<file path="config.mk">
export PLATFORM = asap7
export DESIGN_NAME = fp_writeback_stage
export DESIGN_NICKNAME = d
export VERILOG_FILES = /design/src/rtl/fpu_pkg.sv /design/src/rtl/fp_wb_fifo.sv /design/src/rtl/fp_writeback_stage.sv
export SDC_FILE = /design/constraint.sdc
export NUM_CORES = 1
export LEC_CHECK = 0
export CORE_MARGIN = 1
export CORE_UTILIZATION = 46
export CORNER = BC
export CTS_CLUSTER_SIZE = 8
export DETAILED_ROUTE_END_ITERATION = 6
export DONT_BUFFER_PORTS = 1
export PLACE_DENSITY = 0.66
export SYNTH_ARGS = -nofsm -noshare
export SYNTH_HDL_FRONTEND = slang
export SYNTH_SLANG_ARGS = --single-unit
</file>
<file path="constraint.sdc">
# times in ps, capacitances in fF
create_clock -name clk_i -period 352 [get_ports clk_i]
set_input_delay 35.2 -clock clk_i [delete_from_list [all_inputs] [get_ports clk_i]]
set_output_delay 35.2 -clock clk_i [all_outputs]
set_load 1 [all_outputs]
</file>
<file path="src/rtl/fpu_pkg.sv">
// Shared FPU definitions: fflag bit indices, writeback entry layout and FP opcode encodings.
package fpu_pkg;

   localparam int FFLAG_NV = 4;
   localparam int FFLAG_DZ = 3;
   localparam int FFLAG_OF = 2;
   localparam int FFLAG_UF = 1;
   localparam int FFLAG_NX = 0;

   localparam int WB_ENTRY_W     = 43;
   localparam int ENT_FFLAGS_LSB = 0;
   localparam int ENT_RESULT_LSB = 5;
   localparam int ENT_TO_INT_BIT = 37;
   localparam int ENT_RD_LSB     = 38;

   // Field order matches the offsets above: rd is the MSB field, fflags the LSB field.
   typedef struct packed {
      logic [4:0]  rd;
      logic        to_int;
      logic [31:0] result;
      logic [4:0]  fflags;
   } wb_entry_t;

   typedef enum logic [4:0] {
      FOP_FADD     = 5'd0,
      FOP_FSUB     = 5'd1,
      FOP_FMUL     = 5'd2,
      FOP_FDIV     = 5'd3,
      FOP_FSQRT    = 5'd4,
      FOP_FSGNJ    = 5'd5,
      FOP_FMINMAX  = 5'd6,
      FOP_FEQ      = 5'd7,
      FOP_FLT      = 5'd8,
      FOP_FLE      = 5'd9,
      FOP_FCLASS   = 5'd10,
      FOP_FCVT_W_S = 5'd11,
      FOP_FCVT_S_W = 5'd12,
      FOP_FMV_X_W  = 5'd13,
      FOP_FMV_W_X  = 5'd14,
      FOP_FMADD    = 5'd15
   } fp_op_e;

   function automatic logic fp_op_to_int(input fp_op_e op);
      return op inside {FOP_FEQ, FOP_FLT, FOP_FLE, FOP_FCLASS, FOP_FCVT_W_S, FOP_FMV_X_W};
   endfunction

endpackage

</file>
<file path="src/rtl/fp_wb_fifo.sv">
// Generic synchronous FIFO: registered occupancy, head data visible combinationally.
// Push while full and pop while empty are ignored.
module fp_wb_fifo #(
   parameter int WIDTH = 43,
   parameter int DEPTH = 4
) (
   input  logic                   clk_i,
   input  logic                   rst_i,
   input  logic                   push_i,
   input  logic [WIDTH-1:0]       push_dat_i,
   input  logic                   pop_i,
   output logic [WIDTH-1:0]       head_dat_o,
   output logic                   full_o,
   output logic                   empty_o,
   output logic [$clog2(DEPTH):0] count_o
);

   localparam int PTR_W = $clog2(DEPTH);
   localparam logic [PTR_W-1:0] PTR_ONE = PTR_W'(1);
   localparam logic [PTR_W:0]   CNT_ONE = (PTR_W + 1)'(1);
   localparam logic [PTR_W:0]   CNT_MAX = (PTR_W + 1)'(DEPTH);

   logic [WIDTH-1:0] mem_q [DEPTH];
   logic [WIDTH-1:0] mem_d [DEPTH];
   logic [PTR_W-1:0] wr_ptr_q, wr_ptr_d;
   logic [PTR_W-1:0] rd_ptr_q, rd_ptr_d;
   logic [PTR_W:0]   count_q, count_d;
   logic             do_push, do_pop;

   assign full_o     = (count_q == CNT_MAX);
   assign empty_o    = (count_q == '0);
   assign count_o    = count_q;
   assign head_dat_o = mem_q[rd_ptr_q];

   always_comb begin
      do_push  = push_i && !full_o;
      do_pop   = pop_i && !empty_o;
      mem_d    = mem_q;
      wr_ptr_d = wr_ptr_q;
      rd_ptr_d = rd_ptr_q;
      count_d  = count_q;
      if (do_push) begin
         mem_d[wr_ptr_q] = push_dat_i;
         wr_ptr_d        = wr_ptr_q + PTR_ONE;
      end
      if (do_pop) begin
         rd_ptr_d = rd_ptr_q + PTR_ONE;
      end
      if (do_push && !do_pop) begin
         count_d = count_q + CNT_ONE;
      end else if (!do_push && do_pop) begin
         count_d = count_q - CNT_ONE;
      end
   end

   always_ff @(posedge clk_i or posedge rst_i) begin
      if (rst_i) begin
         for (int i = 0; i < DEPTH; i++) begin
            mem_q[i] <= '0;
         end
         wr_ptr_q <= '0;
         rd_ptr_q <= '0;
         count_q  <= '0;
      end else begin
         mem_q    <= mem_d;
         wr_ptr_q <= wr_ptr_d;
         rd_ptr_q <= rd_ptr_d;
         count_q  <= count_d;
      end
   end

endmodule

</file>
<file path="src/rtl/fp_writeback_stage.sv">
// FP writeback: in-order FIFO retiring to the FP regfile or the shared int WB port, sticky fflags.
// 1-cycle latency (0 with FP_WB_BYPASS_EN); ready_o = !full, integer heads stall on int_wb_ready_i.
module fp_writeback_stage #(
   parameter int DEPTH = 4
) (
   input  logic                   clk_i,
   input  logic                   rst_i,
   input  logic                   valid_i,
   output logic                   ready_o,
   input  logic [4:0]             rd_i,
   input  logic                   to_int_i,
   input  logic [31:0]            result_i,
   input  logic [4:0]             fflags_i,
   output logic                   frf_we_o,
   output logic [4:0]             frf_waddr_o,
   output logic [31:0]            frf_wdata_o,
   output logic                   int_wb_valid_o,
   input  logic                   int_wb_ready_i,
   output logic [4:0]             int_wb_addr_o,
   output logic [31:0]            int_wb_data_o,
   input  logic                   fflags_clr_i,
   output logic [4:0]             fflags_o,
   output logic [$clog2(DEPTH):0] count_o
);

   import fpu_pkg::*;

   wb_entry_t             in_ent;
   wb_entry_t             head_ent;
   wb_entry_t             src_ent;
   logic [WB_ENTRY_W-1:0] head_dat;
   logic                  fifo_full, fifo_empty, fifo_push, fifo_pop;
   logic                  src_vld, src_fire, int_need, bypass;
   logic                  frf_sel, int_sel;
   logic [4:0]            fflags_q, fflags_d;

   assign in_ent   = '{rd: rd_i, to_int: to_int_i, result: result_i, fflags: fflags_i};
   assign head_ent = wb_entry_t'(head_dat);
   assign ready_o  = !fifo_full;
   assign fflags_o = fflags_q;

   always_comb begin
`ifdef FP_WB_BYPASS_EN
      // With an empty FIFO the incoming result is the retire candidate.
      src_vld = !fifo_empty || valid_i;
      src_ent = fifo_empty ? in_ent : head_ent;
`else
      src_vld = !fifo_empty;
      src_ent = head_ent;
`endif
      int_need  = src_ent.to_int && (src_ent.rd != 5'd0);
      src_fire  = src_vld && (!int_need || int_wb_ready_i);
      bypass    = src_fire && fifo_empty;
      fifo_pop  = src_fire && !fifo_empty;
      fifo_push = valid_i && ready_o && !bypass;

      frf_sel        = src_vld && !src_ent.to_int;
      int_sel        = src_vld && int_need;
      frf_we_o       = frf_sel;
      int_wb_valid_o = int_sel;
      frf_waddr_o    = '0;
      frf_wdata_o    = '0;
      int_wb_addr_o  = '0;
      int_wb_data_o  = '0;
      if (frf_sel) begin
         frf_waddr_o = src_ent.rd;
         frf_wdata_o = src_ent.result;
      end
      if (int_sel) begin
         int_wb_addr_o = src_ent.rd;
         int_wb_data_o = src_ent.result;
      end

      // Clear lands first so the retiring op's flags survive a coincident CSR write.
      fflags_d = fflags_clr_i ? 5'd0 : fflags_q;
      if (src_fire) begin
         fflags_d = fflags_d | src_ent.fflags;
      end
   end

   always_ff @(posedge clk_i or posedge rst_i) begin
      if (rst_i) begin
         fflags_q <= '0;
      end else begin
         fflags_q <= fflags_d;
      end
   end

   fp_wb_fifo #(
      .WIDTH (WB_ENTRY_W),
      .DEPTH (DEPTH)
   ) u_fifo (
      .clk_i      (clk_i),
      .rst_i      (rst_i),
      .push_i     (fifo_push),
      .push_dat_i (in_ent),
      .pop_i      (fifo_pop),
      .head_dat_o (head_dat),
      .full_o     (fifo_full),
      .empty_o    (fifo_empty),
      .count_o    (count_o)
   );

endmodule

</file>
==> results.sh, run 1 <==
export IMPL_outcome="finished, violations left"
export IMPL_violations="negative hold slack, negative setup slack"
export IMPL_drv_cap=0
export IMPL_critPathMaxFanout=8
export IMPL_vias=10600
export IMPL_dp_hpwl_um=1940
export IMPL_clock_root_buffer="BUFx4"
export IMPL_cts_inserted_buffers=17
export IMPL_boundaryPins=133
export IMPL_synth_area_um2=147
export IMPL_cts_sinks=184
export IMPL_die_w_um=19.9
export IMPL_cts_tree="built"
export IMPL_syn_area_per_cell_um2=0.144
export IMPL_die_height_um=19.9
export IMPL_path_class="register to output pin"
export IMPL_cp_end_kind="output pin"
export IMPL_layout_commonest_cell="BUFx2"
export IMPL_powerDensity_nw_per_um2=31600
export IMPL_grt_pass1_wl_um=5020
export IMPL_netlist_cell_type_count=30
export IMPL_critPathRequiredTime_ps=317
export IMPL_ys_warn_count=1
export IMPL_setup_slack_ps=-8.25
export IMPL_slew_headroom_pct=47.6
export IMPL_layout_common_cells="BUFx2 (188), DFFASRHQNx1 (184), TIEHIx1 (184)"
export IMPL_ant_nets=0
export IMPL_rsz0062_at_grt="true"
export IMPL_clk_latency_ps=65
export IMPL_place_area_um2=155
export IMPL_hold_worst_slack_ps=-0.920
export IMPL_port_buffers=0
export IMPL_holdCritPathClass="input port to asynchronous set/reset pin"
export IMPL_max_freq_mhz=2780
export IMPL_ys_ff_latch=184
export IMPL_drtIter0Drc=320
export IMPL_route_detailed_drc=0
export IMPL_dr_pass1_iters=4
export IMPL_coreArea_um2=313
export IMPL_finalCoreUtilization_pct=56.4
export IMPL_timing_setup_tns_ps=-233
export IMPL_vdd_drop_max_v=0.00792
export IMPL_clkSlewWorstSetupHoldPaths_ps=13
export IMPL_synth_seq_area_share_pct=47.5
export IMPL_nets=1418
export IMPL_wl_per_cell_um=2.17
export IMPL_wl_um=3270
export IMPL_dieArea_um2=394
export IMPL_worstPathArrival_ps=325
export IMPL_placed_cells=1274
export IMPL_period_share_pct=102
export IMPL_grt_max_degree=64
export IMPL_grt_overflow=0
export IMPL_htreeDepth=4
export IMPL_rows=65
export IMPL_syn2layout_area_growth_pct=20.1
export IMPL_synth_ff_type="DFFASRHQNx1"
export IMPL_clock_path_buffers=2
export IMPL_report_final_slew_viol_count=0
export IMPL_grt_usage_pct=10.1
export IMPL_synthCells=1016
export IMPL_drive_gt1_share_pct=45.9
export IMPL_total_leakage_power_nw=93.9
export IMPL_fin_cells=1508
export IMPL_vias_per_cell=7.05
export IMPL_place_gp_congestion=0.533
export IMPL_antenna_cells=0
export IMPL_setup_viol=38
export IMPL_worst_pin_slew_ps=168
export IMPL_skew_ps=5.47
export IMPL_grt_pass1_vias=9595
export IMPL_start_util_pct=46.9
export IMPL_post_route_min_period_ps=360
export IMPL_synth_async_sr_flop_share_pct=100
export IMPL_start_kind="register"
export IMPL_hold_viol=2
export IMPL_fin_area_um2=176
==> area by class of cell <==
cell class	instances	area (µm²)
fill	1679	136
sequential	184	69.8
multi-input combinational	681	67.6
timing repair buffer	235	19.2
tie	184	8.05
clock buffer	25	4.68
tap	130	3.79
inverter	67	3.02
clock inverter	2	0.146
==> state kept, by name, indices dropped and copies added, names as in the netlist <==
name / flops
u_fifo.mem_q: 172
fflags_o: 5
u_fifo.rd_ptr_q: 2
u_fifo.wr_ptr_q: 2
u_fifo.count_o: 3
==> per-stage QoR <==
step	worst slack (ps)	hold slack, ps	total power, mW
3_3_place_gp	18.2	29.8	4.59
4_1_cts	-3.97	0.124	5.49
2_1_floorplan	70.9	37.3	4.41
5_1_grt	-17.3	0.536	5.77
6_report	-8.25	-0.920	5.57
3_5_place_dp	14.8	29.8	4.60
==> repair_timing <==
| item | CTS | global route |
|---|---|---|
| gates resized for setup | 15 | 12 |
| setup endpoints to repair | 76 | 25 |
| pin swaps | 5 | 6 |
| endpoints found under the hold margin | 251 | 20 |
| hold buffers | 177 | 9 |
| setup buffers | 9 | 6 |
| cloned | 2 | 4 |
==> metal layers <==
metal  vias to the layer above  routed length (µm)  GRT usage, %
M1                        3870                   -             -
M7                           -                   0             0
M3                         626                1640          20.6
M6                           0                   0             0
M2                        6044                1220          24.3
M5                           0                  72          1.93
M4                          90                 326          2.59
==> power by group <==
group / total, mW / switching [mW] / internal, mW
combinational: 3.27 / 1.47 / 1.80
sequential: 1.66 / 0.270 / 1.39
clock: 0.644 / 0.277 / 0.367
total: 5.57 / 2.01 / 3.56
==> synth_stat cells (3+ instances only) <==
| library cell | number | area, µm² |
|---|---|---|
| DFFASRHQNx1 | 184 | 69.8 |
| OA21x2 | 181 | 18.5 |
| NAND2x1 | 178 | 15.6 |
| AO21x1 | 88 | 7.70 |
| BUFx2 | 75 | 5.47 |
| INVx1 | 67 | 2.93 |
| AND2x2 | 61 | 5.34 |
| OA211x2 | 53 | 6.18 |
| OR2x2 | 39 | 3.41 |
| OAI21x1 | 32 | 3.73 |
| AND2x4 | 20 | 2.92 |
| XNOR2x2 | 6 | 0.962 |
| OAI22x1 | 5 | 0.729 |
| BUFx12f | 3 | 0.787 |
| BUFx3 | 3 | 0.262 |
| OR3x1 | 3 | 0.262 |
==> worst max-delay path, cell delays in order (launching register included) <==
cell and delay [ps]:
DFFASRHQNx1 47, BUFx10 21, BUFx6f 15, NAND2x1 6, OA211x2 27, OR4x1 28, OR3x2 26, OA211x2 41
BUFx12f 20, AND2x4 18
==> worst paths after layout <==
kind	from	endpoint	slack, ps	depth (start not counted)
worst min register to register	fflags_o[0]$_DFF_PP0_	fflags_o[0]$_DFF_PP0_	39	1
max in group asynchronous	rst_i	u_fifo.mem_q[35]$_DFFE_PP0P_	242	4
worst max register to register	u_fifo.wr_ptr_q[1]$_DFFE_PP0P_	u_fifo.mem_q[160]$_DFFE_PP0P_	63	6
worst min-delay path	rst_i	u_fifo.mem_q[43]$_DFFE_PP0P_	-0.9	3
min in group clk_i	result_i[21]	u_fifo.mem_q[69]$_DFFE_PP0P_	5	3
worst max-delay path	u_fifo.rd_ptr_q[0]$_DFFE_PP0P_	int_wb_data_o[5]	-8	9
==> kinds of logic (layout without fill, tap and decap cells) <==
family,Yosys count,after routing,share of synthesized area (%)
AOI/OAI and AO/OA,365,365,25.7
and+or+nand+nor,310,310,19.4
DFF,184,184,47.5
buffers and inverters,150,329,6.64
xor gates and xnor gates,6,6,0.656
other,1,184,0.0298
(Power assumes the default switching activity.)
==> run 2: changes to the inputs <==
--- a/config.mk
+++ b/config.mk
@@ -12,6 +12,9 @@
 export DETAILED_ROUTE_END_ITERATION = 6
 export DONT_BUFFER_PORTS = 1
 export PLACE_DENSITY = 0.66
+export SKIP_CTS_REPAIR_TIMING = 1
 export SYNTH_ARGS = -nofsm -noshare
 export SYNTH_HDL_FRONTEND = slang
+export SYNTH_HIERARCHICAL = 1
+export SYNTH_MINIMUM_KEEP_SIZE = 0
 export SYNTH_SLANG_ARGS = --single-unit
==> run 2 against run 1 <==
The run now ends clean. Final cell count is 1.2% higher. Fmax is 4.2% higher. Sequential share of layout area is 0.76 points higher. Via count is 2.1% lower. Global-route usage is 1.2 points lower. Non-clock buffer count is 27 lower. First-iteration DRC count is 19% lower. Flip-flop and latch count stayed put. Routed wire length is 6.6% lower. Clock-buffer cell count is 4 lower. Critical endpoint is now frf_wdata_o[8]. Largest cell class unchanged. Highest routed layer unchanged.
==> results.sh, run 2 <==
export IMPL_layout_common_cells="NAND2x1 (217), OA21x2 (217), BUFx2 (184), DFFASRHQNx1 (184), TIEHIx1 (184)"
export IMPL_drtIter0Drc=258
export IMPL_grt_usage_pct=8.90
export IMPL_drive_gt1_share_pct=42.6
export IMPL_boundaryPins=133
export IMPL_dr_pass1_iters=4
export IMPL_coreArea_um2=313
export IMPL_skew_ps=3.82
export IMPL_hold_viol=0
export IMPL_clkSlewWorstSetupHoldPaths_ps=14
export IMPL_cp_end_kind="output pin"
export IMPL_post_route_min_period_ps=346
export IMPL_regMostFlops="u_fifo/mem_q"
export IMPL_regArea_um2=69.8
export IMPL_ys_ff_latch=184
export IMPL_largest_reg_flops=172
export IMPL_start_util_pct=46.9
export IMPL_setup_viol=0
export IMPL_die_w_um=19.9
export IMPL_cts_sinks=184
export IMPL_vdd_drop_max_v=0.00726
export IMPL_report_final_slew_viol_count=0
export IMPL_powerDensity_nw_per_um2=30400
export IMPL_wl_per_cell_um=2.00
export IMPL_vias=10400
export IMPL_grt_overflow=0
export IMPL_rsz0062_at_grt="false"
export IMPL_synth_common_cells="NAND2x1 (217), OA21x2 (217), DFFASRHQNx1 (184), INVx1 (108), AO21x1 (89)"
export IMPL_antenna_cells=0
export IMPL_die_height_um=19.9
export IMPL_worst_pin_slew_ps=186
export IMPL_slew_headroom_pct=41.7
export IMPL_syn2layout_area_growth_pct=17.9
export IMPL_synth_async_sr_flop_share_pct=100
export IMPL_grt_max_degree=77
export IMPL_clock_path_buffers=2
export IMPL_route_detailed_drc=0
export IMPL_vias_per_cell=6.82
export IMPL_finalCoreUtilization_pct=55.3
export IMPL_start_kind="register"
export IMPL_nets=1432
export IMPL_synth_ff_type="DFFASRHQNx1"
export IMPL_fin_cells=1526
export IMPL_period_share_pct=98.2
export IMPL_place_gp_congestion=0.554
export IMPL_port_buffers=0
export IMPL_grt_pass1_vias=8433
export IMPL_dieArea_um2=394
export IMPL_fin_area_um2=173
export IMPL_critPathRequiredTime_ps=317
export IMPL_syn_area_per_cell_um2=0.139
export IMPL_rows=65
export IMPL_synth_top_area_share_pct=47.6
export IMPL_placed_cells=1308
export IMPL_synth_area_um2=147
export IMPL_netlist_cell_type_count=28
export IMPL_worstPathArrival_ps=311
export IMPL_ys_warn_count=33
export IMPL_fillerInstances=1685
export IMPL_synth_top_cell_by_area="DFFASRHQNx1"
export IMPL_multi_input_area_um2=65.4
export IMPL_dp_hpwl_um=1820
export IMPL_htreeDepth=4
export IMPL_synthCells=1052
export IMPL_yosys_top_cells_area="DFFASRHQNx1 (48%), OA21x2 (15%), NAND2x1 (13%), AO21x1 (5.3%), AND2x2 (4.4%)"
export IMPL_max_freq_mhz=2890
export IMPL_holdCritPathClass="input port to register"
export IMPL_total_leakage_power_nw=88.8
export IMPL_critPathMaxFanout=60
export IMPL_grt_pass1_wl_um=4440
export IMPL_path_class="register to output pin"
export IMPL_ant_nets=0
export IMPL_outcome="finished clean"
export IMPL_cts_inserted_buffers=17
export IMPL_wl_um=3050
export IMPL_cts_tree="built"
export IMPL_clock_root_buffer="BUFx4"
export IMPL_clk_latency_ps=64
export IMPL_place_area_um2=154
export IMPL_drv_cap=0
export IMPL_synth_seq_area_share_pct=47.6
-- run 2: cell families after synthesis --
group	share of synthesized area, %
compound gates	25.1
xor+xnor	0.437
buf+inv	8.05
flops	47.6
other cells	0.0596
simple gates	18.8
-- run 2: metal layers --
metal	vias to the layer above	routed length, µm	part of all wire [%]	GRT usage (%)
M1	3891	-	-	-
M2	5807	1170	38	21.2
M6	0	0	0	0
M3	614	1450	48	16.5
M5	0	90	2.9	2.75
M4	91	339	11	3.59
M7	-	0	0	0
-- run 2: critical path, cell delays in order, from the launching register on --
cell	delay, ps
DFFASRHQNx1	48
BUFx4f	25
BUFx3	39
NAND2x1	33
OA21x2	20
AO21x1	16
AND2x2	16
-- run 2: area by class of cell --
cell class | instances | share of cell area, %
Multi-Input combinational cell | 679 | 37.8
Tie cell | 184 | 4.65
Clock inverter | 10 | 0.489
Inverter | 110 | 2.83
Clock buffer | 21 | 2.33
Tap cell | 130 | 2.19
Sequential cell | 184 | 40.3
Timing Repair Buffer | 208 | 9.37
-- run 2: through the flow --
stage	setup TNS (ps)	hold slack (ps)	setup slack [ps]	power, mW
3_5_place_dp	0	30.4	33.9	4.42
4_1_cts	-1303	-42.7	-30.4	5.06
5_1_grt	0	0.219	0.157	5.44
2_1_floorplan	0	33.0	58.9	4.26
6_report	0	3.29	6.20	5.26
3_3_place_gp	0	30.3	39.5	4.41
-- run 2: where the power goes --
group	internal [mW]	switching, mW	total [mW]
logic	1.58	1.38	2.96
clock network	0.332	0.305	0.637
registers	1.39	0.271	1.66
-- run 2: path summary, 6_finish.rpt --
path,startpoint,to,cells after the start,slack [ps]
worst max-delay path,u_fifo/rd_ptr_q[0]$_DFFE_PP0P_,frf_wdata_o[8],6,6
max in group asynchronous,rst_i,u_fifo/mem_q[76]$_DFFE_PP0P_,4,239
worst max register to register,u_fifo/rd_ptr_q[0]$_DFFE_PP0P_,u_fifo/rd_ptr_q[1]$_DFFE_PP0P_,10,43
worst min-delay path,result_i[12],u_fifo/mem_q[103]$_DFFE_PP0P_,3,3
worst min register to register,fflags_o[2]$_DFF_PP0_,fflags_o[2]$_DFF_PP0_,1,39
min in group asynchronous,rst_i,fflags_o[0]$_DFF_PP0_,5,9
==> run 3: changes to the inputs <==
--- a/config.mk
+++ b/config.mk
@@ -5,6 +5,7 @@
 export SDC_FILE = /design/constraint.sdc
 export NUM_CORES = 1
 export LEC_CHECK = 0
+export ABC_AREA = 1
 export CORE_MARGIN = 1
 export CORE_UTILIZATION = 46
 export CORNER = BC
==> run 3 against run 2 <==
Clock-buffer cell count shrank 2. Fmax up 1.1%. Register-to-register slack got worse by 5 ps. Power fell by 0.22%. Via count shrank 0.52%. Clock power up 3.9%. Die area rose by 2.2%. Critical path type unchanged. Critical endpoint is now int_wb_data_o[9].
==> results.sh, run 3 <==
export IMPL_outcome="finished clean"
export IMPL_critPathRequiredTime_ps=317
export IMPL_yosysMostFrequentCell="NAND2x1"
export IMPL_yosys_top_cells_area="DFFASRHQNx1 (46%), NAND2x1 (13%), AO21x1 (10%), OAI21x1 (7.4%), OA21x2 (5.9%)"
export IMPL_grt_overflow=0
export IMPL_vias=10300
export IMPL_die_height_um=20.1
export IMPL_place_gp_congestion=0.547
export IMPL_rsz0062_at_grt="false"
export IMPL_hold_worst_slack_ps=1.32
export IMPL_start_kind="register"
export IMPL_skew_ps=5.27
export IMPL_port_buffers=0
export IMPL_clock_path_buffers=2
export IMPL_drv_cap=0
export IMPL_synth_top_area_share_pct=46.4
export IMPL_clkSlewWorstSetupHoldPaths_ps=15
export IMPL_route_detailed_drc=0
export IMPL_synth_area_um2=150
export IMPL_syn2layout_area_growth_pct=17.8
export IMPL_dp_slack_ps=49.8
export IMPL_report_final_slew_viol_count=0
export IMPL_coreArea_um2=321
export IMPL_clk_latency_ps=68
export IMPL_fin_cells=1583
export IMPL_r2r_slack_ps=38
export IMPL_vdd_drop_max_v=0.00804
export IMPL_critPathMaxFanout=25
export IMPL_htreeDepth=4
export IMPL_ys_ff_latch=184
export IMPL_dr_pass1_iters=4
export IMPL_timing_setup_tns_ps=0
export IMPL_syn_area_per_cell_um2=0.137
export IMPL_grt_pass1_vias=8610
export IMPL_rows=66
export IMPL_place_area_um2=157
export IMPL_ys_warn_count=33
export IMPL_powerDensity_nw_per_um2=29600
export IMPL_layout_common_cells="NAND2x1 (223), BUFx2 (188), DFFASRHQNx1 (184), TIEHIx1 (184), AO21x1 (172)"
export IMPL_nets=1486
export IMPL_antenna_cells=0
export IMPL_fin_area_um2=177
export IMPL_wl_per_cell_um=1.90
export IMPL_layout_commonest_cell="NAND2x1"
export IMPL_cp_end_kind="output pin"
export IMPL_synthCells=1096
export IMPL_drive_gt1_share_pct=29.3
export IMPL_cts_sinks=184
export IMPL_setup_viol=0
export IMPL_synth_seq_area_share_pct=46.4
export IMPL_path_class="register to output pin"
export IMPL_synth_ff_type="DFFASRHQNx1"
export IMPL_grt_max_degree=96
export IMPL_setup_slack_ps=10.0
export IMPL_clock_root_buffer="BUFx4"
export IMPL_ant_nets=0
export IMPL_drtIter0Drc=182
export IMPL_period_share_pct=97.2
export IMPL_regMostFlops="u_fifo/mem_q"
export IMPL_synth_async_sr_flop_share_pct=100
export IMPL_synth_common_cells="NAND2x1 (223), DFFASRHQNx1 (184), AO21x1 (172), INVx1 (156), OAI21x1 (96)"
export IMPL_holdCritPathClass="input port to asynchronous set/reset pin"
export IMPL_cts_tree="built"
export IMPL_total_leakage_power_nw=86.3
export IMPL_slew_headroom_pct=28.1
export IMPL_wl_um=3010
export IMPL_start_util_pct=46.8
export IMPL_largest_reg_flops=172
export IMPL_dieArea_um2=403
export IMPL_worst_pin_slew_ps=230
export IMPL_grt_usage_pct=8.80
export IMPL_vias_per_cell=6.54
export IMPL_post_route_min_period_ps=342
export IMPL_synth_top_cell_by_area="DFFASRHQNx1"
export IMPL_dp_hpwl_um=1860
export IMPL_die_w_um=20.1
export IMPL_max_freq_mhz=2920
export IMPL_boundaryPins=133
export IMPL_r2r_cells=10
export IMPL_netlist_cell_type_count=24
export IMPL_cts_inserted_buffers=17
export IMPL_worstPathArrival_ps=307
export IMPL_hold_viol=0
export IMPL_placed_cells=1361
export IMPL_grt_pass1_wl_um=4560
run 3: final cells by class:
class / count / area, µm²
Clock buffer: 19 / 3.78
Clock inverter: 13 / 1.94
Fill cell: 1738 / 144
Inverter: 156 / 6.91
Multi-Input combinational cell: 681 / 65.9
Sequential cell: 184 / 69.8
Tap cell: 132 / 3.85
Tie cell: 184 / 8.05
Timing Repair Buffer: 214 / 16.9
run 3: report_power, final:
part | total (mW) | leakage (nW) | switching, mW | internal [mW]
Clock | 0.662 | 4.61 | 0.333 | 0.329
Sequential | 1.59 | 21.8 | 0.254 | 1.34
Combinational | 2.99 | 59.9 | 1.53 | 1.46
Total | 5.25 | 86.3 | 2.12 | 3.13
run 3: cells by family after synthesis:
family	count (synthesis)	synth area share (%)
AO/OA/AOI/OAI	357	23.5
AND/OR/NAND/NOR	318	19.6
buffers and inverters	229	9.77
flip-flops	184	46.4
XOR/XNOR	6	0.640
other	2	0.0582
run 3: final timing paths:
check | startpoint | end
min in group clk_i | fflags_clr_i | fflags_o[0]$_DFF_PP0_
min | rst_i | u_fifo/mem_q[41]$_DFFE_PP0P_
max | u_fifo/rd_ptr_q[1]$_DFFE_PP0P_ | int_wb_data_o[9]
min reg2reg | u_fifo/mem_q[28]$_DFFE_PP0P_ | u_fifo/mem_q[28]$_DFFE_PP0P_
max in group asynchronous | rst_i | u_fifo/mem_q[73]$_DFFE_PP0P_
max reg2reg | u_fifo/count_o[0]$_DFFE_PP0P_ | u_fifo/mem_q[142]$_DFFE_PP0P_
run 3: stage by stage:
| stage | total power [mW] | util, % |
|---|---|---|
| after floorplan | 4.27 | - |
| after global placement | 4.40 | 48.9 |
| after global routing | 5.45 | 55.1 |
| after CTS | 5.07 | 50.7 |
| after detailed placement | 4.41 | 48.9 |
| final | 5.25 | 55.1 |
run 3: critical path: stages, from the launching register on:
cell	delay [ps]
DFFASRHQNx1	56
BUFx10	30
AO21x1	19
AO21x1	17
NAND2x1	14
NOR2x1	12
NAND2x1	10
OAI21x1	11
NOR2x1	15
BUFx5	28
AND2x4	18
run 3: metal layers:
metal / wire (µm) / GRT usage (%) / up-vias
M1: - / - / 3933
M2: 1200 / 21.3 / 5781
M3: 1490 / 16.7 / 543
M4: 241 / 2.99 / 92
M5: 73 / 2.38 / 0
M6: 0 / 0 / 0
M7: 0 / 0 / -
